--- config.mk ---
export PLATFORM = ihp-sg13g2
export DESIGN_NAME = atm_keypad_ctrl
export DESIGN_NICKNAME = d
export VERILOG_FILES = /design/src/rtl/atm_keypad_ctrl_pkg.sv /design/src/rtl/atm_dec_accum.sv /design/src/rtl/atm_keypad_ctrl.sv
export SDC_FILE = /design/constraint.sdc
export NUM_CORES = 1
export LEC_CHECK = 0
export ABC_AREA = 1
export BUFFER_PORTS_ARGS = -buffer_cell sg13g2_buf_4
export CORE_ASPECT_RATIO = 0.7
export CORE_MARGIN = 25
export CORE_UTILIZATION = 55
export DETAILED_ROUTE_END_ITERATION = 10
export PLACE_DENSITY = 0.8
export SLEW_MARGIN = 20
export SYNTH_ARGS = -nofsm -noshare
export SYNTH_HDL_FRONTEND = slang
export SYNTH_SLANG_ARGS = --single-unit
--- constraint.sdc ---
create_clock -name clk -period 6.1 [get_ports clk]
set_clock_uncertainty 0.1 [all_clocks]
set_input_delay 1.22 -clock clk [delete_from_list [all_inputs] [get_ports clk]]
set_output_delay 1.22 -clock clk [all_outputs]
set_load 0.05 [all_outputs]
--- src/rtl/atm_keypad_ctrl_pkg.sv ---
// Shared definitions for the ATM keypad front end.
// Holds the FSM state encoding, keypad key codes, operation codes and a digit helper.
package atm_keypad_ctrl_pkg;

  typedef enum logic [2:0] {
    ST_IDLE        = 3'd0,
    ST_LANG_SEL    = 3'd1,
    ST_PSW_ENTRY   = 3'd2,
    ST_PSW_WAIT    = 3'd3,
    ST_OP_SEL      = 3'd4,
    ST_VAL_ENTRY   = 3'd5,
    ST_RESP_WAIT   = 3'd6,
    ST_ASK_ANOTHER = 3'd7
  } state_t;

  localparam logic [3:0] KEY_MAX_DIGIT = 4'h9;
  localparam logic [3:0] KEY_ENTER     = 4'hA;
  localparam logic [3:0] KEY_CLEAR     = 4'hB;
  localparam logic [3:0] KEY_CANCEL    = 4'hC;

  localparam logic [1:0] OP_INQ = 2'b00;
  localparam logic [1:0] OP_DEP = 2'b01;
  localparam logic [1:0] OP_WDR = 2'b10;
  localparam logic [1:0] OP_TRF = 2'b11;

  // True for keys 0-9.
  function automatic logic is_digit(input logic [3:0] k);
    return (k <= KEY_MAX_DIGIT);
  endfunction

endpackage

--- src/rtl/atm_dec_accum.sv ---
// Decimal accumulator: next_val = acc*10 + digit, evaluated W+4 bits wide.
// Ports: acc (current value), digit (new BCD digit), next_val (low W bits of the
// result), overflow (result does not fit in W bits).
module atm_dec_accum #(
  parameter int unsigned W = 20
) (
  input  logic [W-1:0] acc,
  input  logic [3:0]   digit,
  output logic [W-1:0] next_val,
  output logic         overflow
);

  localparam int unsigned WW = W + 4;

  logic [WW-1:0] wide;

  // acc*10 + 9 < 16*2^W, so four extra bits never wrap.
  always_comb begin
    wide     = WW'(acc) * WW'(10) + WW'(digit);
    next_val = wide[W-1:0];
    overflow = |wide[WW-1:W];
  end

endmodule

--- src/rtl/atm_keypad_ctrl.sv ---
// ATM customer-side keypad controller.
// Turns keypad strokes into language, BCD password, operation and binary value,
// issues one-cycle submit strobes and tracks the core's responses.
// Inputs : clk, rst (async, high), card_present, key_valid/key_code, op_done,
//          error, wrong_psw.
// Outputs: language, password_input, psw_valid, operation, value, cmd_valid,
//          another_service, entry_err, card_eject, card_retain, busy (all registered).
module atm_keypad_ctrl
  import atm_keypad_ctrl_pkg::*;
#(
  parameter int unsigned password_width = 16,
  parameter int unsigned balance_width  = 20,
  parameter int unsigned max_tries      = 3,
  parameter int unsigned psw_wait_cyc   = 4,
  parameter int unsigned resp_timeout   = 1024
) (
  input  logic                      clk,
  input  logic                      rst,
  input  logic                      card_present,
  input  logic                      key_valid,
  input  logic [3:0]                key_code,
  input  logic                      op_done,
  input  logic                      error,
  input  logic                      wrong_psw,
  output logic                      language,
  output logic [password_width-1:0] password_input,
  output logic                      psw_valid,
  output logic [1:0]                operation,
  output logic [balance_width-1:0]  value,
  output logic                      cmd_valid,
  output logic                      another_service,
  output logic                      entry_err,
  output logic                      card_eject,
  output logic                      card_retain,
  output logic                      busy
);

  localparam int unsigned PSW_DIGITS = password_width / 4;
  localparam int unsigned CNT_W      = $clog2(PSW_DIGITS + 1);
  localparam int unsigned TRY_W      = $clog2(max_tries + 1);
  localparam int unsigned TMR_MAX    = (resp_timeout > psw_wait_cyc) ? resp_timeout : psw_wait_cyc;
  localparam int unsigned TMR_W      = $clog2(TMR_MAX + 1);

  state_t                   state;
  logic                     card_q;
  logic [CNT_W-1:0]         dcnt;
  logic [TRY_W-1:0]         tries;
  logic [TMR_W-1:0]         timer;
  logic [balance_width-1:0] value_next_c;
  logic                     value_ovf_c;
  logic                     cancel_hit_c;
  logic                     digit_c;

  atm_dec_accum #(.W(balance_width)) u_accum (
    .acc      (value),
    .digit    (key_code),
    .next_val (value_next_c),
    .overflow (value_ovf_c)
  );

  // Cancel is honoured in every entry state and in the another-service prompt.
  always_comb begin
    digit_c      = is_digit(key_code);
    cancel_hit_c = key_valid && (key_code == KEY_CANCEL) &&
                   ((state == ST_LANG_SEL) || (state == ST_PSW_ENTRY) ||
                    (state == ST_OP_SEL)   || (state == ST_VAL_ENTRY) ||
                    (state == ST_ASK_ANOTHER));
  end

  // Session FSM with registered outputs.
  always_ff @(posedge clk or posedge rst) begin
    if (rst) begin
      state           <= ST_IDLE;
      card_q          <= 1'b0;
      dcnt            <= '0;
      tries           <= '0;
      timer           <= '0;
      language        <= 1'b0;
      password_input  <= '0;
      psw_valid       <= 1'b0;
      operation       <= OP_INQ;
      value           <= '0;
      cmd_valid       <= 1'b0;
      another_service <= 1'b0;
      entry_err       <= 1'b0;
      card_eject      <= 1'b0;
      card_retain     <= 1'b0;
      busy            <= 1'b0;
    end else begin
      card_q      <= card_present;
      psw_valid   <= 1'b0;
      cmd_valid   <= 1'b0;
      entry_err   <= 1'b0;
      card_eject  <= 1'b0;
      card_retain <= 1'b0;

      // Card removal beats any keystroke in the same cycle and ejects nothing.
      if ((state != ST_IDLE) && !card_present) begin
        state <= ST_IDLE;
        busy  <= 1'b0;
      end else if (cancel_hit_c) begin
        if (state == ST_ASK_ANOTHER) another_service <= 1'b0;
        state      <= ST_IDLE;
        busy       <= 1'b0;
        card_eject <= 1'b1;
      end else begin
        case (state)
          ST_IDLE: begin
            if (card_present && !card_q) begin
              state           <= ST_LANG_SEL;
              busy            <= 1'b1;
              password_input  <= '0;
              value           <= '0;
              another_service <= 1'b0;
              tries           <= '0;
              dcnt            <= '0;
            end
          end

          ST_LANG_SEL: begin
            if (key_valid) begin
              if (key_code == 4'd1) begin
                language <= 1'b0;
                state    <= ST_PSW_ENTRY;
              end else if (key_code == 4'd2) begin
                language <= 1'b1;
                state    <= ST_PSW_ENTRY;
              end else begin
                entry_err <= 1'b1;
              end
            end
          end

          ST_PSW_ENTRY: begin
            if (key_valid) begin
              if (digit_c) begin
                if (dcnt == CNT_W'(PSW_DIGITS)) begin
                  entry_err <= 1'b1;
                end else begin
                  password_input <= {password_input[password_width-5:0], key_code};
                  dcnt           <= dcnt + CNT_W'(1);
                end
              end else if (key_code == KEY_ENTER) begin
                if (dcnt == CNT_W'(PSW_DIGITS)) begin
                  psw_valid <= 1'b1;
                  timer     <= '0;
                  state     <= ST_PSW_WAIT;
                end else begin
                  entry_err <= 1'b1;
                end
              end else if (key_code == KEY_CLEAR) begin
                password_input <= '0;
                dcnt           <= '0;
              end
            end
          end

          // Silence for psw_wait_cyc cycles means the core accepted the password.
          ST_PSW_WAIT: begin
            if (wrong_psw) begin
              if ((tries + TRY_W'(1)) == TRY_W'(max_tries)) begin
                tries       <= tries + TRY_W'(1);
                card_retain <= 1'b1;
                busy        <= 1'b0;
                state       <= ST_IDLE;
              end else begin
                tries          <= tries + TRY_W'(1);
                password_input <= '0;
                dcnt           <= '0;
                state          <= ST_PSW_ENTRY;
              end
            end else if (timer == TMR_W'(psw_wait_cyc - 1)) begin
              state <= ST_OP_SEL;
            end else begin
              timer <= timer + TMR_W'(1);
            end
          end

          ST_OP_SEL: begin
            if (key_valid && digit_c) begin
              if (key_code == 4'd1) begin
                operation <= OP_INQ;
                value     <= '0;
                cmd_valid <= 1'b1;
                timer     <= '0;
                state     <= ST_RESP_WAIT;
              end else if ((key_code >= 4'd2) && (key_code <= 4'd4)) begin
                operation <= 2'(key_code - 4'd1);
                value     <= '0;
                state     <= ST_VAL_ENTRY;
              end else begin
                entry_err <= 1'b1;
              end
            end
          end

          ST_VAL_ENTRY: begin
            if (key_valid) begin
              if (digit_c) begin
                if (value_ovf_c) entry_err <= 1'b1;
                else             value     <= value_next_c;
              end else if (key_code == KEY_ENTER) begin
                if (value == '0) begin
                  entry_err <= 1'b1;
                end else begin
                  cmd_valid <= 1'b1;
                  timer     <= '0;
                  state     <= ST_RESP_WAIT;
                end
              end else if (key_code == KEY_CLEAR) begin
                value <= '0;
              end
            end
          end

          // op_done and error lead to the same prompt, so both are one condition.
          ST_RESP_WAIT: begin
            if (op_done || error) begin
              state <= ST_ASK_ANOTHER;
            end else if (timer == TMR_W'(resp_timeout - 1)) begin
              card_eject <= 1'b1;
              busy       <= 1'b0;
              state      <= ST_IDLE;
            end else begin
              timer <= timer + TMR_W'(1);
            end
          end

          ST_ASK_ANOTHER: begin
            if (key_valid && (key_code == KEY_ENTER)) begin
              another_service <= 1'b1;
              state           <= ST_OP_SEL;
            end
          end

          default: begin
            state <= ST_IDLE;
            busy  <= 1'b0;
          end
        endcase
      end
    end
  end

endmodule

--- ihp-sg13g2_excerpts/config.mk ---
# From ihp-sg13g2/config.mk (excerpt)
# The design's config.mk overrides what is set with ?=.
export DONT_USE_CELLS += \
sg13g2_lgcp_1 \
sg13g2_sighold \
sg13g2_slgcp_1 \
sg13g2_dfrbp_2
export IO_PLACER_V ?= Metal2
export IO_PLACER_H ?= Metal3
export CORE_MARGIN ?= 17.5
export PLACE_DENSITY ?= 0.65
export MIN_ROUTING_LAYER    ?= Metal2
export MAX_ROUTING_LAYER    ?= Metal5
--- ihp-sg13g2_excerpts/tech.lef ---
# From ihp-sg13g2/lef/sg13g2_tech.lef (excerpt)
LAYER Metal1
  TYPE ROUTING ;
  DIRECTION HORIZONTAL ;
  PITCH 0.42 ;
  WIDTH 0.16 ;
END Metal1
LAYER Metal2
  TYPE ROUTING ;
  DIRECTION VERTICAL ;
  PITCH 0.48 ;
  WIDTH 0.20 ;
END Metal2
LAYER Metal3
  TYPE ROUTING ;
  DIRECTION HORIZONTAL ;
  PITCH 0.42 ;
  WIDTH 0.20 ;
END Metal3
LAYER Metal4
  TYPE ROUTING ;
  DIRECTION VERTICAL ;
  PITCH 0.48 ;
  WIDTH 0.20 ;
END Metal4
LAYER Metal5
  TYPE ROUTING ;
  DIRECTION HORIZONTAL ;
  PITCH 0.42 ;
  WIDTH 0.20 ;
END Metal5
# From ihp-sg13g2/lef/sg13g2_stdcell.lef (excerpt)
SITE CoreSite
  CLASS CORE ;
  SIZE 0.48 BY 3.78 ;
END CoreSite
--- ihp-sg13g2_excerpts/setRC.tcl ---
# From ihp-sg13g2/setRC.tcl (excerpt)
# Resistance in kohm and capacitance in pF, per um of wire. Final timing uses extracted values instead.
set_layer_rc -layer Metal2 -resistance 2.53519E-03 -capacitance 1.69121E-04
set_layer_rc -layer Metal3 -resistance 1.54329E-03 -capacitance 1.82832E-04
set_layer_rc -layer Metal4 -resistance 6.31424E-04 -capacitance 1.66454E-04
set_layer_rc -layer Metal5 -resistance 6.84051E-04 -capacitance 8.57431E-05
set_wire_rc -signal -resistance 2.07259E-03 -capacitance 1.73072E-04
set_wire_rc -clock -resistance 2.48603E-03 -capacitance 1.44812E-04
--- ihp-sg13g2_excerpts/cells.lib ---
/* Parts of the Liberty data used for synthesis and timing (excerpt, values as in the source).
   Cells: for some kinds of gate, the type with the most total area after synthesis of run 1. Some
   cells of the worst setup path after synthesis of run 1 are included. Delay tables are given for
   some arcs of that path. Other cells, attributes and tables are omitted. */
/* ihp-sg13g2/lib/sg13g2_stdcell_typ_1p20V_25C.lib */
library (sg13g2_stdcell_typ_1p20V_25C) {
  delay_model : table_lookup;
  capacitive_load_unit (1,pf);
  leakage_power_unit : "1pW";
  time_unit : "1ns";
  voltage_unit : "1V";
  nom_temperature : 25;
  nom_voltage : 1.2;
  operating_conditions (sg13g2_stdcell_typ_1p20V_25C) {
    process : 1;
    temperature : 25;
    voltage : 1.2;
  }
  lu_table_template (TIMING_DELAY_7x7ds1) {
    variable_1 : input_net_transition;
    variable_2 : total_output_net_capacitance;
  }
  cell (sg13g2_buf_8) {
    area : 23.5872;
    pin (X) {
      direction : "output";
      function : "A";
      max_capacitance : 2.4;
      timing () {
        related_pin : "A";
        timing_sense : positive_unate;
        timing_type : combinational;
        cell_rise (TIMING_DELAY_7x7ds1) {
          index_1 ("0.0186, 0.0966, 0.174, 0.3294, 0.6408, 1.263, 2.5074");
          index_2 ("0.001, 0.1872, 0.312, 0.5184, 0.864, 1.44, 2.4");
          values ( \
            "0.0558704, 0.128711, 0.172578, 0.244419, 0.365035, 0.565099, 0.898737", \
            "0.0936785, 0.167695, 0.211413, 0.283443, 0.403843, 0.604508, 0.938082", \
            "0.118276, 0.194256, 0.23788, 0.309986, 0.430223, 0.630608, 0.964049", \
            "0.153844, 0.234287, 0.277558, 0.348997, 0.468887, 0.668695, 1.00243", \
            "0.202884, 0.292883, 0.335451, 0.406911, 0.526009, 0.725633, 1.05896", \
            "0.269509, 0.377137, 0.419155, 0.489546, 0.608051, 0.806617, 1.13888", \
            "0.359444, 0.487487, 0.536873, 0.606497, 0.725066, 0.923544, 1.25452" \
          );
        }
      }
    }
    pin (A) {
      direction : "input";
      capacitance : 0.00856578;
    }
  }
  cell (sg13g2_dfrbpq_1) {
    area : 48.9888;
    cell_leakage_power : 510.516;
    pin (Q) {
      direction : "output";
      function : "IQ";
      max_capacitance : 0.3;
    }
    pin (CLK) {
      direction : "input";
      capacitance : 0.00276968;
    }
    pin (D) {
      direction : "input";
      capacitance : 0.00141962;
    }
    pin (RESET_B) {
      direction : "input";
      capacitance : 0.00508666;
    }
    ff (IQ,IQN) {
      clear : "RESET_B'";
      clocked_on : "CLK";
      next_state : "D";
    }
  }
  cell (sg13g2_nand2_1) {
    area : 7.2576;
    cell_leakage_power : 81.2456;
    pin (Y) {
      direction : "output";
      function : "!(A*B)";
      max_capacitance : 0.3;
    }
    pin (A) {
      direction : "input";
      capacitance : 0.00288593;
    }
    pin (B) {
      direction : "input";
      capacitance : 0.00297812;
    }
  }
  cell (sg13g2_nand2_2) {
    area : 10.8864;
    pin (Y) {
      direction : "output";
      function : "!(A*B)";
      max_capacitance : 0.6;
      timing () {
        related_pin : "A";
        timing_sense : negative_unate;
        timing_type : combinational;
        cell_rise (TIMING_DELAY_7x7ds1) {
          index_1 ("0.0186, 0.0966, 0.174, 0.3294, 0.6408, 1.263, 2.5074");
          index_2 ("0.001, 0.0468, 0.078, 0.1296, 0.216, 0.36, 0.6");
          values ( \
            "0.0204448, 0.0866931, 0.130066, 0.201709, 0.321519, 0.521535, 0.854174", \
            "0.0389719, 0.129352, 0.17423, 0.246253, 0.366263, 0.566894, 0.898911", \
            "0.0479238, 0.162963, 0.213153, 0.287989, 0.408361, 0.608127, 0.94122", \
            "0.0586559, 0.215349, 0.278572, 0.365618, 0.493871, 0.696396, 1.0294", \
            "0.0700427, 0.290943, 0.376267, 0.490198, 0.644725, 0.866484, 1.20814", \
            "0.0791267, 0.387389, 0.510154, 0.665455, 0.870482, 1.14542, 1.53377", \
            "0.0791996, 0.503868, 0.678895, 0.90381, 1.19155, 1.56492, 2.05927" \
          );
        }
      }
    }
    pin (A) {
      direction : "input";
      capacitance : 0.00559162;
    }
    pin (B) {
      direction : "input";
      capacitance : 0.00571313;
    }
  }
  cell (sg13g2_o21ai_1) {
    area : 9.072;
    cell_leakage_power : 126.64;
    pin (Y) {
      direction : "output";
      function : "!((A1+A2)*B1)";
      max_capacitance : 0.3;
    }
    pin (A1) {
      direction : "input";
      capacitance : 0.00337155;
    }
    pin (A2) {
      direction : "input";
      capacitance : 0.0033406;
    }
    pin (B1) {
      direction : "input";
      capacitance : 0.00320963;
    }
  }
}
# After elaboration in Yosys (flattened, before gate mapping)
# Index checks and enable logic that the tools add are counted.
# classes
n_addsub,5
mux,131
n_mul,1
order_cmp,3
eq_ne,63
reduce_logical,35
bitwise_logic,2
# ops
op,n
$mux W20,9
$mux W11,14
$mux W16,8
$mux W3,30
$pmux W20 S3,1
$mux W1,55
$pmux W11 S5,1
$pmux W16 S3,1
$add A24 B4 Y24,1
$ne A2 B2 Y1 const B,12
$ne A4 B4 Y1 const B,6
$pmux W3 S8,1
$mul A20 B3 Y23 const B,1
$logic_not A20 Y1,1
$ne A4 B2 Y1 const B,5
$ne A4 B3 Y1 const B,5
$reduce_and A10 Y1,2
$reduce_and A5 Y1,4
$reduce_and A17 Y1,1
$reduce_and A16 Y1,1
$eq A3 B3 Y1 const B,5
$ne A3 B3 Y1 const B,5
$eq A4 B4 Y1 const B,3
$ne A2 B1 Y1 const B,6
34 further kinds,62
# word_totals
output_inout_bits,46
reg_bits,66
word_cells,256
in_bits,11

# Longest topological paths before layout
# Gate-level depths: netlist of run 1.
# logic_depth
depth_word,9
mapped_depth,28
depth_no_buf,26

# Hierarchy
# Synthesis of run 1 repeated with hierarchy kept, for this count alone.
# hier_totals
cells_unflattened,645
area_unflattened_um2,8382.5
# modules_own_cells
module,cells_each,area_each_um2,n_inst,seq_area_each_um2
atm_keypad_ctrl,440,6355.8,1,3233.3
atm_dec_accum,205,2026.7,1,0.0

# Worst setup path before layout of run 1
# Ideal clock, no wire load.
# synth_path
path_type,input port to flip-flop
from,input port key_code[1]
to,register value[2]
required_ns,5.872
setup_time_ns,0.128
cell_stages,28
path_slack_ns,2.769
n_path_buf,2
t_arrival_ns,3.103
path_cell_list,buf_8 > nand2_2 > nand2b_2 > o21ai_1 > nor2b_2 > nor2_2 > nor2_2 > nand2_2 > nor2_2 > nand2_2 > nor2b_2 > nand2_2 > nor2_2 > nand2b_2 > nor2_2 > nand2b_2 > nor2_2 > nand2_2 > nor2_2 > nand2_2 > nor2_2 > nand2_2 > nand2_2 > nand2_2 > nand2_2 > buf_8 > nand2_2 > o21ai_1
# synth_between
elab_chain_cells,5
word_cells_on_any_way,26
classes_between,1 x add/sub; 3 x order compare; 9 x eq/ne; 6 x mux; 1 x bitwise; 6 x reduce/logical
# synth_rtl
item,line_no,rtl
"start, declared",atm_keypad_ctrl.sv:21,"input logic [3:0] key_code,"
$add A24 B4 Y24 / $eq A4 B4 Y1 (equally long branches),"atm_dec_accum.sv:19, atm_keypad_ctrl.sv:64",
$mux W20 / $logic_and A1 B1 Y1 (equally long branches),"atm_keypad_ctrl.sv:200, atm_keypad_ctrl.sv:64",
$mux W20 / $logic_and A1 B1 Y1 (equally long branches),"atm_keypad_ctrl.sv:199, atm_keypad_ctrl.sv:64",
$mux W20 / $not A1 Y1 (equally long branches),--,
$pmux W20 S3 / $reduce_and A10 Y1 (equally long branches),--,
"end signal, assigned",atm_keypad_ctrl.sv:201,else value <= value_next_c;
"end, declared",atm_keypad_ctrl.sv:29,"output logic [balance_width-1:0] value,"
# Several ways; a longest one is shown, not always the timed one. The select of a mux whose other input is x is not followed.
# A chain may end at the register's enable or synchronous reset.

# Final worst setup path of run 1
# layout_path
from,input port key_code[2]
to,register value[11]
# The elaborated chain is that of the path after synthesis.

# Cells and area after synthesis of run 1, for the excerpt's cell types
# synth_cell_usage
cell,n,area_um2
dfrbpq_1,66,3233.3
nand2_1,92,667.7
o21ai_1,67,607.8
nand2_2,33,359.3
buf_8,11,259.5
other types (24),369,3318.5
total,638,8446.0

# Slew, load and delay along the worst setup path after synthesis of run 1
# Ideal clock, no wire load.
# synth_launch
path_type,input port to flip-flop
input_arrival_ns,1.2200
# synth_arcs
cell,arc,edge_in_out,input_transition_ns,output_load_pF,arc_delay_ns,t_out_ns
buf_8,A->X,rise->rise,0.0000,0.0273,0.0571,1.2771
nand2_2,B->Y,rise->fall,0.0262,0.0080,0.0512,1.3284
nand2b_2,A_N->Y,fall->fall,0.0768,0.0060,0.1240,1.4524
o21ai_1,B1->Y,fall->rise,0.0444,0.0050,0.0491,1.5015
nor2b_2,B_N->Y,rise->rise,0.0887,0.0080,0.1335,1.6349
nor2_2,B->Y,rise->fall,0.0600,0.0085,0.0428,1.6777
nor2_2,B->Y,fall->rise,0.0349,0.0086,0.0595,1.7372
nand2_2,A->Y,rise->fall,0.0559,0.0114,0.0627,1.7999
nor2_2,B->Y,fall->rise,0.0554,0.0086,0.0661,1.8660
nand2_2,A->Y,rise->fall,0.0593,0.0113,0.0637,1.9296
nor2b_2,A->Y,fall->rise,0.0535,0.0086,0.0636,1.9933
nand2_2,A->Y,rise->fall,0.0592,0.0114,0.0638,2.0571
(+4 left out),--,--,--,--,--,--
nor2_2,B->Y,fall->rise,0.0529,0.0086,0.0652,2.3808
nand2_2,A->Y,rise->fall,0.0589,0.0114,0.0637,2.4446
nor2_2,B->Y,fall->rise,0.0538,0.0089,0.0664,2.5110
nand2_2,B->Y,rise->fall,0.0600,0.0117,0.0711,2.5821
nor2_2,A->Y,fall->rise,0.0602,0.0148,0.0954,2.6775
nand2_2,B->Y,rise->fall,0.0862,0.0055,0.0650,2.7425
nand2_2,B->Y,fall->rise,0.0484,0.0057,0.0413,2.7838
nand2_2,A->Y,rise->fall,0.0306,0.0083,0.0476,2.8314
nand2_2,A->Y,fall->rise,0.0463,0.0348,0.0823,2.9138
buf_8,A->X,rise->rise,0.0870,0.0568,0.1112,3.0249
nand2_2,A->Y,rise->fall,0.0439,0.0031,0.0395,3.0644
o21ai_1,B1->Y,fall->rise,0.0538,0.0014,0.0385,3.1030
# synth_path_end
t_arrival_ns,3.1030
required_ns,5.8724
path_slack_ns,2.7694

==> flow_summary.yaml, run 1 <==
global_route:
  use_metal3_pct: 13.5
  grt_max_degree: 17
  antenna_found_initial: 0
  grt_pass1_vias: 4484
  grt_pass1_wl_um: 27700
  busiest_layer: "Metal2"
  metal4_usage_pct: 0
  track_usage_pct: 7.69
  grt-ovfl-total: 0
  use_metal2_pct: 17.7
power_and_ir_drop:
  power_density_nw_per_um2: 169
  ir_drop_v: 0.00632
  p_clk_share_pct: 33.6
  p_sw_share_pct: 28.6
  seqPwrFrac_pct: 42.2
  leakage_nw: 393
  power.internal_mw: 1.18
  switchingPower_uw: 473
  finalPower_mw: 1.65
  p_comb_share_pct: 24.2
die:
  n_tap_cell: 0
  ioPinCount: 57
  dieArea_um2: 30400
  die_h_um: 154
  fp.coreArea_um2: 15000
  die_w_um: 198
  rows: 27
  start_util_pct: 56.2
cells_and_area:
  final_cells: 722
  area_growth_pct: 15.9
  finish.utilization_pct: 65.1
  nets: 721
  layout-drive-gt1-share_pct: 16.8
  fillCellCount: 769
  antennaDiodeCount: 0
setup_path:
  critPathSlowestCell: "buf_1"
  reg2regPathDepth: 28
  critPathCaptureType: "flip-flop"
  crit_required_ns: 6.15
  path_buf_inv: 3
  regToRegSetupSlack_ns: 2.97
  path_class: "input port to flip-flop"
  crit_family: "simple AND/OR/NAND/NOR gates"
  r2r-end: "value[11]"
  max_stage_delay_ns: 0.23
  r2r-start: "value[1]"
  crit_top_cell: "nand2_2"
  cp_max_fo: 8
  worstPathArrival_ns: 3.87
  startpoint_type: "input port"
timing:
  setup_viol: 0
  slew_headroom_pct: 83.0
  drv_fanout: 1
  fin_crit_ns: 3.81
  maxSlewViolCount: 0
  fin_setup_tns_ns: 0
  fmax_mhz: 262
  final_hold_viol_count: 0
  rsz0062_at_grt: "false"
  hold_slack_ns: 0.194
  min_period_over_period_pct: 62.5
  tightestPinTransition_ns: 0.427
detailed_routing:
  first_iter_violations: 313
  routedWlPerCell_um: 23.8
  via_count: 4380
  remaining_drc_errors: 0
  drtPass1Iterations: 5
  viasPerCell: 6.07
  wl_um: 17200
  antenna_violating_nets_post_route: 0
status:
  status: "finished with violations"
  violations: "max-fanout violations"
clock_network:
  hold_buffers: 0
  postCtsSetupBuffers: 0
  clock_sinks: 66
  htree_levels: 4
  cts_tree: "built"
  clockRootBuffer: "buf_8"
  clk_pin_slew_ns: 0.03
  cts_resized: 0
  clkLatencyLatePin_ns: 0.29
  cts_inserted_buffers: 17
  clock_path_buffers: 2
synth:
  synthesis.area_um2: 8450
  synthTopCellsByArea: "dfrbpq_1 38%, nand2_1 7.9%, o21ai_1 7.2%, inv_1 5.8%, nor2_1 5.8%"
  ys_types: 29
  synth_seq_cells: 66
  ys_seq_area_share_pct: 38.3
  syn_nets: 649
  synth_area_per_cell_um2: 13.2
  postSynthCellCount: 638
  synth_top_area_share_pct: 38.3
  yosysWarnings: 1
  yosys.area.top_type: "dfrbpq_1"
flow_run:
  drv_cap: 0
place:
  dp.cells: 691
  dpl.hpwl_um: 13500
  gp_congestion: 0.539
  portBuffers: 56
min_path:
  hold_end: "timer[1]"
  hold_path_class: "flip-flop to flip-flop"
  hp-start: "timer[1]"
  hold_depth: 2
-- metal layers --
| metal | vias to the layer above | routed length (um) |
|---|---|---|
| Metal2 | 2015 | 8410 |
| Metal1 | 2247 | - |
| Metal3 | 111 | 8300 |
| Metal5 | - | 48 |
| Metal4 | 7 | 397 |
-- cells in the final DEF, fill, tap and decap left out, drive strengths merged --
cell type	synthesis	layout
a22oi	2	2
buf	22	92
nand2	125	125
nor3	19	19
nand3b	2	2
o21ai	67	67
xnor2	18	18
nand3	27	27
nand2b	20	20
a21oi	42	42
dfrbpq	66	66
nor4	13	13
and4	1	1
nor2b	5	5
and2	3	3
nand4	11	11
nor2	76	76
inv	91	105
or3	1	1
xor2	24	24
a21o	3	3
-- worst register-to-register path: cells and delay by family (launching register included) --
family / cells / stage delay [ns]
flops: 1 / 0.29
simple gates: 23 / 1.86
xor+xnor: 1 / 0.20
buf+inv: 2 / 0.42
compound gates: 2 / 0.12
-- Yosys cell counts --
cell,n
a21o_1,3
buf_8,11
nand3b_1,2
buf_1,6
nand2_2,33
buf_4,3
nor2b_2,2
nand4_1,11
xnor2_1,18
nor2_1,67
xor2_1,24
o21ai_1,67
nand2b_2,3
inv_2,1
nor2_2,9
nand2_1,92
a22oi_1,2
and4_1,1
nand3_1,27
nand2b_1,17
dfrbpq_1,66
and2_1,3
inv_1,90
buf_16,2
nor4_1,13
or3_1,1
nor3_1,19
nor2b_1,3
a21oi_1,42
-- how the worst max path moves through the flow --
stage                            from         to  slack (ns)  cells past startpoint
final                     key_code[2]  value[11]        2.29                     29
after global placement    key_code[2]  value[11]        2.30                     29
after detailed placement  key_code[2]  value[11]        2.08                     29
after CTS                 key_code[2]  value[11]        2.34                     29
after floorplan           key_code[1]   value[2]        2.77                     28
after global routing      key_code[2]  value[10]        2.00                     29
-- stage by stage --
step                      cell area [um^2]  worst slack (ns)
after floorplan                       8450              2.77
after global placement                8960              2.30
after detailed placement              8960              2.08
after CTS                             9790              2.34
after global routing                  9790              2.00
final                                 9790              2.29
-- power by group through the flow --
stage | Sequential [mW] | Combinational (mW) | Clock, mW
detailed placement | 0.703 | 0.385 | 0
floorplan | 0.734 | 0.283 | 0
global route | 0.703 | 0.435 | 0.581
global placement | 0.701 | 0.377 | 0
finish | 0.698 | 0.400 | 0.557
CTS | 0.698 | 0.392 | 0.561
-- flip-flops by register name, summed over array words and instances (netlist names), 2 cells and up --
signal	cells
timer	11
value	20
operation	2
password_input	16
state	3
dcnt	3
tries	2
-- cell families (layout without fill, tap and decap cells) --
logic type / after synthesis / in the layout / synth area share (%)
flops: 66 / 66 / 38.3
xor+xnor: 42 / 42 / 7.22
simple gates: 303 / 303 / 31.0
buf+inv: 113 / 197 / 11.1
compound gates: 114 / 114 / 12.4
-- cell type report --
type / count / area, um^2 / share of cell area [%]
Timing Repair Buffer: 75 / 951 / 9.72
Multi-Input combinational cell: 459 / 4280 / 43.7
Clock buffer: 17 / 749 / 7.66
Sequential cell: 66 / 3230 / 33.0
Clock inverter: 14 / 76.2 / 0.779
Inverter: 91 / 497 / 5.08
No activity file was read; power rests on OpenSTA's default activity.
==> run 2: changes to the inputs <==
--- a/config.mk
+++ b/config.mk
@@ -5,13 +5,13 @@
 export SDC_FILE = /design/constraint.sdc
 export NUM_CORES = 1
 export LEC_CHECK = 0
-export ABC_AREA = 1
+export ABC_AREA = 0
 export BUFFER_PORTS_ARGS = -buffer_cell sg13g2_buf_4
 export CORE_ASPECT_RATIO = 0.7
 export CORE_MARGIN = 25
 export CORE_UTILIZATION = 55
 export DETAILED_ROUTE_END_ITERATION = 10
-export PLACE_DENSITY = 0.8
+export PLACE_DENSITY = 0.81
 export SLEW_MARGIN = 20
 export SYNTH_ARGS = -nofsm -noshare
 export SYNTH_HDL_FRONTEND = slang
==> constraint.sdc (replaced) <==
create_clock -name clk -period 3.1 [get_ports clk]
set_clock_uncertainty 0.1 [all_clocks]
set_input_delay 0.62 -clock clk [delete_from_list [all_inputs] [get_ports clk]]
set_output_delay 0.62 -clock clk [all_outputs]
set_load 0.05 [all_outputs]
==> run 2 against run 1 <==
The run still ends with max-fanout violations unresolved; count of clock-buffer cells in the layout did not move; design area up 28%; non-clock buffer count rose by 78; clock power increased by 97%; critical endpoint is now value[3]; synthesized area increased by 31%; hold slack worse by 0.010 ns; setup slack worse by 2.1 ns; largest cell class unchanged; register-to-register slack worse by 2.7 ns; combinational power grew 140%; via count increased by 46%; critical path depth is 17 lower.
==> flow_summary.yaml, run 2 <==
power_and_ir_drop:
  ir_drop_v: 0.00491
  p_comb_share_pct: 27.7
  switchingPower_mw: 1.00
  leakage_nw: 525
  seqPwrFrac_pct: 39.9
  power_density_nw_per_um2: 270
  p_sw_share_pct: 29.5
  p_clk_share_pct: 32.4
  power.internal_mw: 2.39
min_path:
  hold_depth: 2
  hp-start: "password_input[12]"
  hold_path_class: "flip-flop to flip-flop"
  hold_end: "password_input[12]"
die:
  fp.coreArea_um2: 19800
  dieArea_um2: 37100
  ioPinCount: 57
  start_util_pct: 56.1
  n_tap_cell: 0
  die_w_um: 220
  rows: 31
  die_h_um: 169
setup_path:
  crit_required_ns: 3.17
  startpoint_type: "flip-flop"
  regToRegSetupSlack_ns: 0.23
  critPathCaptureType: "flip-flop"
  cp_max_fo: 8
  r2r-end: "value[3]"
  path_class: "flip-flop to flip-flop"
  reg2regPathDepth: 12
  worstPathArrival_ns: 2.94
  r2r-start: "value[4]"
synth:
  synth_top_area_share_pct: 29.1
  synthTopCellsByArea: "dfrbpq_1 29%, o21ai_1 8.3%, nand2_1 6.7%, nor2_1 4.8%, a21o_1 4.2%"
  postSynthCellCount: 875
  synth_seq_cells: 66
  synth.cells.most_frequent: "102 x nand2_1, 101 x o21ai_1, 73 x nor2_1"
  syn_nets: 886
  yosys.area.top_type: "dfrbpq_1"
  synthesis.area_um2: 11100
  synth_ff_type: "dfrbpq_1"
  ys_types: 33
  post-synth-top-count-cell: "nand2_1"
  synth_area_per_cell_um2: 12.7
  yosysWarnings: 1
  ys_seq_area_share_pct: 29.1
clock_network:
  clkLatencyLatePin_ns: 0.29
  clock_sinks: 66
  cts_tree: "built"
  clk_pin_slew_ns: 0.03
  cts_inserted_buffers: 17
  htree_levels: 4
  cts_resized: 0
  clock_path_buffers: 2
  clockRootBuffer: "buf_8"
global_route:
  grt_pass1_wl_um: 38900
  grt-ovfl-total: 0
  antenna_found_initial: 0
  grt_pass1_vias: 6249
  track_usage_pct: 8.74
  grt_max_degree: 17
timing:
  maxSlewViolCount: 0
  tightestPinTransition_ns: 0.472
  hold_slack_ns: 0.184
  drv_fanout: 1
  min_period_over_period_pct: 92.7
  fmax_mhz: 348
  fin_crit_ns: 2.87
  setup_viol: 0
  final_hold_viol_count: 0
  fin_setup_tns_ns: 0
  rsz0062_at_grt: "false"
  slew_headroom_pct: 81.2
cells_and_area:
  multiInputGateArea_um2: 6790
  final_cell_area_um2: 12600
  layout_commonest_cell: "nand2_1"
  largest_reg_flops: 20
  regMostFlops: "value"
  area_growth_pct: 13.1
  layout_common_cells: "102 x nand2_1, 101 x o21ai_1, 91 x buf_1, 73 x nor2_1, 66 x dfrbpq_1"
  antennaDiodeCount: 0
  finish.utilization_pct: 63.4
  reg_top3: "value: 20 flops, password_input: 16 flops, timer: 11 flops"
  fillCellCount: 1064
  nets: 972
  layout-drive-gt1-share_pct: 8.43
  regArea_um2: 3230
detailed_routing:
  remaining_drc_errors: 0
  antenna_violating_nets_post_route: 0
  drtPass1Iterations: 6
  viasPerCell: 6.56
  routedWlPerCell_um: 24.8
  wl_um: 24100
  first_iter_violations: 370
  via_count: 6381
place:
  gp_congestion: 0.540
  portBuffers: 56
  dpl.hpwl_um: 19200
  placed_cell_area_um2: 11700
status:
  status: "finished with violations"
  violations: "max-fanout violations"
flow_run:
  drv_cap: 0
run 2: changes by cell type in the layout (fill, tap and decap cells not counted), moves of 13 or more:
cell / change
buf_1: +72
inv_1: -56
a21o_1: +34
o21ai_1: +34
nand2_2: -32
nor3_1: +29
or2_1: +24
and2_1: +20
a22oi_1: +18
a221oi_1: +16
and3_1: +14
xnor2_1: +14
or3_1: +13
run 2: metal layers:
layer	vias to the layer above	track usage [%]	routed length [um]
Metal3	239	15.8	12100
Metal1	3257	-	-
Metal4	22	0.0955	1060
Metal2	2863	19.3	10800
Metal5	-	0.0658	188
run 2: logic make-up after synthesis:
| family | synth area share (%) |
|---|---|
| simple gates | 32.4 |
| compound gates | 20.7 |
| mux | 1.14 |
| flops | 29.1 |
| xor+xnor | 6.93 |
| buf+inv | 9.75 |
run 2: power by group through the flow:
stage,sequential [mW],clock (mW),combinational [mW]
6_report,1.35,1.10,0.941
5_1_grt,1.36,1.15,1.02
4_1_cts,1.35,1.11,0.920
3_5_place_dp,1.36,0,0.909
3_3_place_gp,1.36,0,0.897
2_1_floorplan,1.40,0,0.636
run 2: how the worst max path moves through the flow:
stage                 from  endpoint  slack, ns  cells after the start
6_report          value[4]  value[3]       0.23                     12
5_1_grt           value[4]  value[3]      0.006                     12
4_1_cts           value[4]  value[3]       0.18                     12
3_5_place_dp   key_code[1]  value[3]       0.17                     12
3_3_place_gp   key_code[1]  value[4]       0.31                     12
2_1_floorplan  key_code[1]  value[7]       0.43                     15
run 2: per-stage QoR:
| step | setup slack, ns | cells | total power, mW |
|---|---|---|---|
| after floorplan | 0.427 | 875 | 2.04 |
| final | 0.227 | 973 | 3.39 |
| after global routing | 0.00554 | 973 | 3.54 |
| after detailed placement | 0.166 | 939 | 2.27 |
| after global placement | 0.311 | 939 | 2.26 |
| after CTS | 0.183 | 970 | 3.38 |
run 2: cell type report:
type,count,area share [%]
sequential,66,25.7
timing repair buffer,153,12.2
multi-input combinational,689,54.1
clock inverter,14,0.607
inverter,34,1.47
clock buffer,17,5.97
run 2: worst max-delay path: stages (launching register included):
cell	delay (ns)
dfrbpq_1	0.27
buf_1	0.19
a21oi_1	0.11
or2_1	0.12
a221oi_1	0.21
nand3_1	0.24
a221oi_1	0.22
and4_1	0.28
and4_1	0.27
nand4_1	0.27
nand2_2	0.12
buf_1	0.19
a21o_1	0.15
run 2: what timing repair did:
item / CTS / global route
hold endpoints to repair: 0 / 0
setup buffers: 0 / 3
hold buffers: 0 / 0
setup endpoints to repair: 0 / 13
==> run 3: changes to the inputs <==
--- a/config.mk
+++ b/config.mk
@@ -11,7 +11,8 @@
 export CORE_MARGIN = 25
 export CORE_UTILIZATION = 55
 export DETAILED_ROUTE_END_ITERATION = 10
-export PLACE_DENSITY = 0.81
+export PLACE_DENSITY = 0.78
+export REMOVE_ABC_BUFFERS = 1
 export SLEW_MARGIN = 20
 export SYNTH_ARGS = -nofsm -noshare
 export SYNTH_HDL_FRONTEND = slang
==> run 3 against run 2 <==
The flow still finishes with violations (max-fanout violations); register-to-register slack improved by 0.03 ns; wire length rose by 0.69%; first-iteration DRC count rose by 24%; clock power barely moved; count of clock-buffer cells in the layout did not move; critical endpoint is now value[6]; largest power group unchanged.
==> flow_summary.yaml, run 3 (same netlist as run 2, synthesis figures left out) <==
clock_network:
  cts_tree: "built"
  clkLatencyLatePin_ns: 0.29
  hold_buffers: 0
  cts_inserted_buffers: 17
  clock_sinks: 66
  clockRootBuffer: "buf_8"
  cts_resized: 0
  clock_path_buffers: 2
  postCtsSetupBuffers: 0
  clk_pin_slew_ns: 0.03
  htree_levels: 4
timing:
  fin_crit_ns: 2.84
  setup_viol: 0
  drv_fanout: 1
  min_period_over_period_pct: 91.7
  fin_setup_tns_ns: 0
  rsz0062_at_grt: "false"
  tightestPinTransition_ns: 0.458
  fmax_mhz: 352
  final_hold_viol_count: 0
  maxSlewViolCount: 0
  slew_headroom_pct: 81.7
detailed_routing:
  antenna_violating_nets_post_route: 0
  first_iter_violations: 460
  route.metal3.wl_um: 12100
  routedWlPerCell_um: 25.2
  remaining_drc_errors: 0
  drtPass1Iterations: 5
  wl_metal2_um: 11000
  via_count: 6470
  wl_metal4_um: 1120
  viasPerCell: 6.70
  wl_um: 24300
  highest_layer: "Metal5"
cells_and_area:
  nets: 964
  layout_common_cells: "102 x nand2_1, 101 x o21ai_1, 83 x buf_1, 73 x nor2_1, 66 x dfrbpq_1"
  regMostFlops: "value"
  largest_reg_flops: 20
  finish.utilization_pct: 63.2
  fillCellCount: 1035
  reg_top3: "value: 20 flops, password_input: 16 flops, timer: 11 flops"
  final_cells: 965
  antennaDiodeCount: 0
  layout-drive-gt1-share_pct: 8.50
  layout_commonest_cell: "nand2_1"
  final_cell_area_um2: 12500
  area_growth_pct: 12.6
die:
  rows: 31
  start_util_pct: 56.1
  die_h_um: 169
  n_tap_cell: 0
  ioPinCount: 57
  die_w_um: 220
  fp.coreArea_um2: 19800
  dieArea_um2: 37100
power_and_ir_drop:
  finalPower_mw: 3.39
  p_clk_share_pct: 32.8
  power_density_nw_per_um2: 271
  seqPwrFrac_pct: 39.9
  p_sw_share_pct: 29.5
  ir_drop_v: 0.0101
  power.internal_mw: 2.39
  leakage_nw: 535
  p_comb_share_pct: 27.2
  switchingPower_uw: 999
place:
  dp.cells: 932
  gp_congestion: 0.514
  dpl.hpwl_um: 19300
  placed_cell_area_um2: 11700
  portBuffers: 56
status:
  violations: "max-fanout violations"
  status: "finished with violations"
global_route:
  track_usage_pct: 8.86
  grt-ovfl-total: 0
  antenna_found_initial: 0
  grt_pass1_vias: 6412
  grt_pass1_wl_um: 39800
  grt_max_degree: 17
setup_path:
  cp_max_fo: 8
  worstPathArrival_ns: 2.92
  path_class: "flip-flop to flip-flop"
  startpoint_type: "flip-flop"
  critPathCaptureType: "flip-flop"
  crit_required_ns: 3.17
min_path:
  hold_path_class: "flip-flop to flip-flop"
flow_run:
  drv_cap: 0
[run 3: changes by cell type in the layout (fill, tap and decap cells not counted), sizes merged]
cell | previous run | this run
buf | 170 | 162
[run 3: worst max-delay path, cell delays in order (launching register included)]
cell      delay (ns)
dfrbpq_1        0.26
buf_1           0.19
nor3_1          0.09
or2_1           0.12
a221oi_1        0.24
nand3_1         0.21
a221oi_1        0.24
and4_1          0.30
and4_1          0.29
nand4_1         0.20
nand2_2         0.14
buf_1           0.20
a21o_1          0.15
[run 3: metrics by stage]
stage | setup slack, ns | hold slack [ns]
6_report | 0.257 | 0.187
3_5_place_dp | 0.106 | 0.180
5_1_grt | 0.0304 | 0.201
2_1_floorplan | 0.545 | 0.180
3_3_place_gp | 0.291 | 0.175
4_1_cts | 0.152 | 0.189
[run 3: routing by layer]
metal / GRT usage, % / vias up
Metal1: - / 3228
Metal2: 20.2 / 2964
Metal3: 15.5 / 276
Metal4: 0.203 / 2
Metal5: 0 / -
[run 3: final timing paths]
check / start / to / slack [ns] / cells after the start
worst max-delay path: value[4] / value[6] / 0.26 / 12
worst min-delay path: password_input[13] / password_input[13] / 0.19 / 2
worst max register to register: value[4] / value[6] / 0.26 / 12
worst min register to register: password_input[13] / password_input[13] / 0.19 / 2
max in group asynchronous: rst / value[10] / 1.61 / 5
min in group asynchronous: rst / password_input[11] / 0.62 / 2
[run 3: area by class of cell]
cell class,count,area (um^2),share of cell area [%]
Multi-Input combinational cell,689,6790,54.3
Clock inverter,14,76.2,0.609
Timing Repair Buffer,145,1470,11.8
Sequential cell,66,3230,25.9
Clock buffer,17,749,5.99
Inverter,34,185,1.48
[run 3: power by group through the flow]
| stage | sequential, mW | combinational [mW] | clock, mW |
|---|---|---|---|
| global placement | 1.36 | 0.868 | 0 |
| finish | 1.35 | 0.922 | 1.11 |
| detailed placement | 1.36 | 0.898 | 0 |
| global route | 1.36 | 1.02 | 1.16 |
| CTS | 1.35 | 0.909 | 1.12 |
| floorplan | 1.45 | 0.491 | 0 |
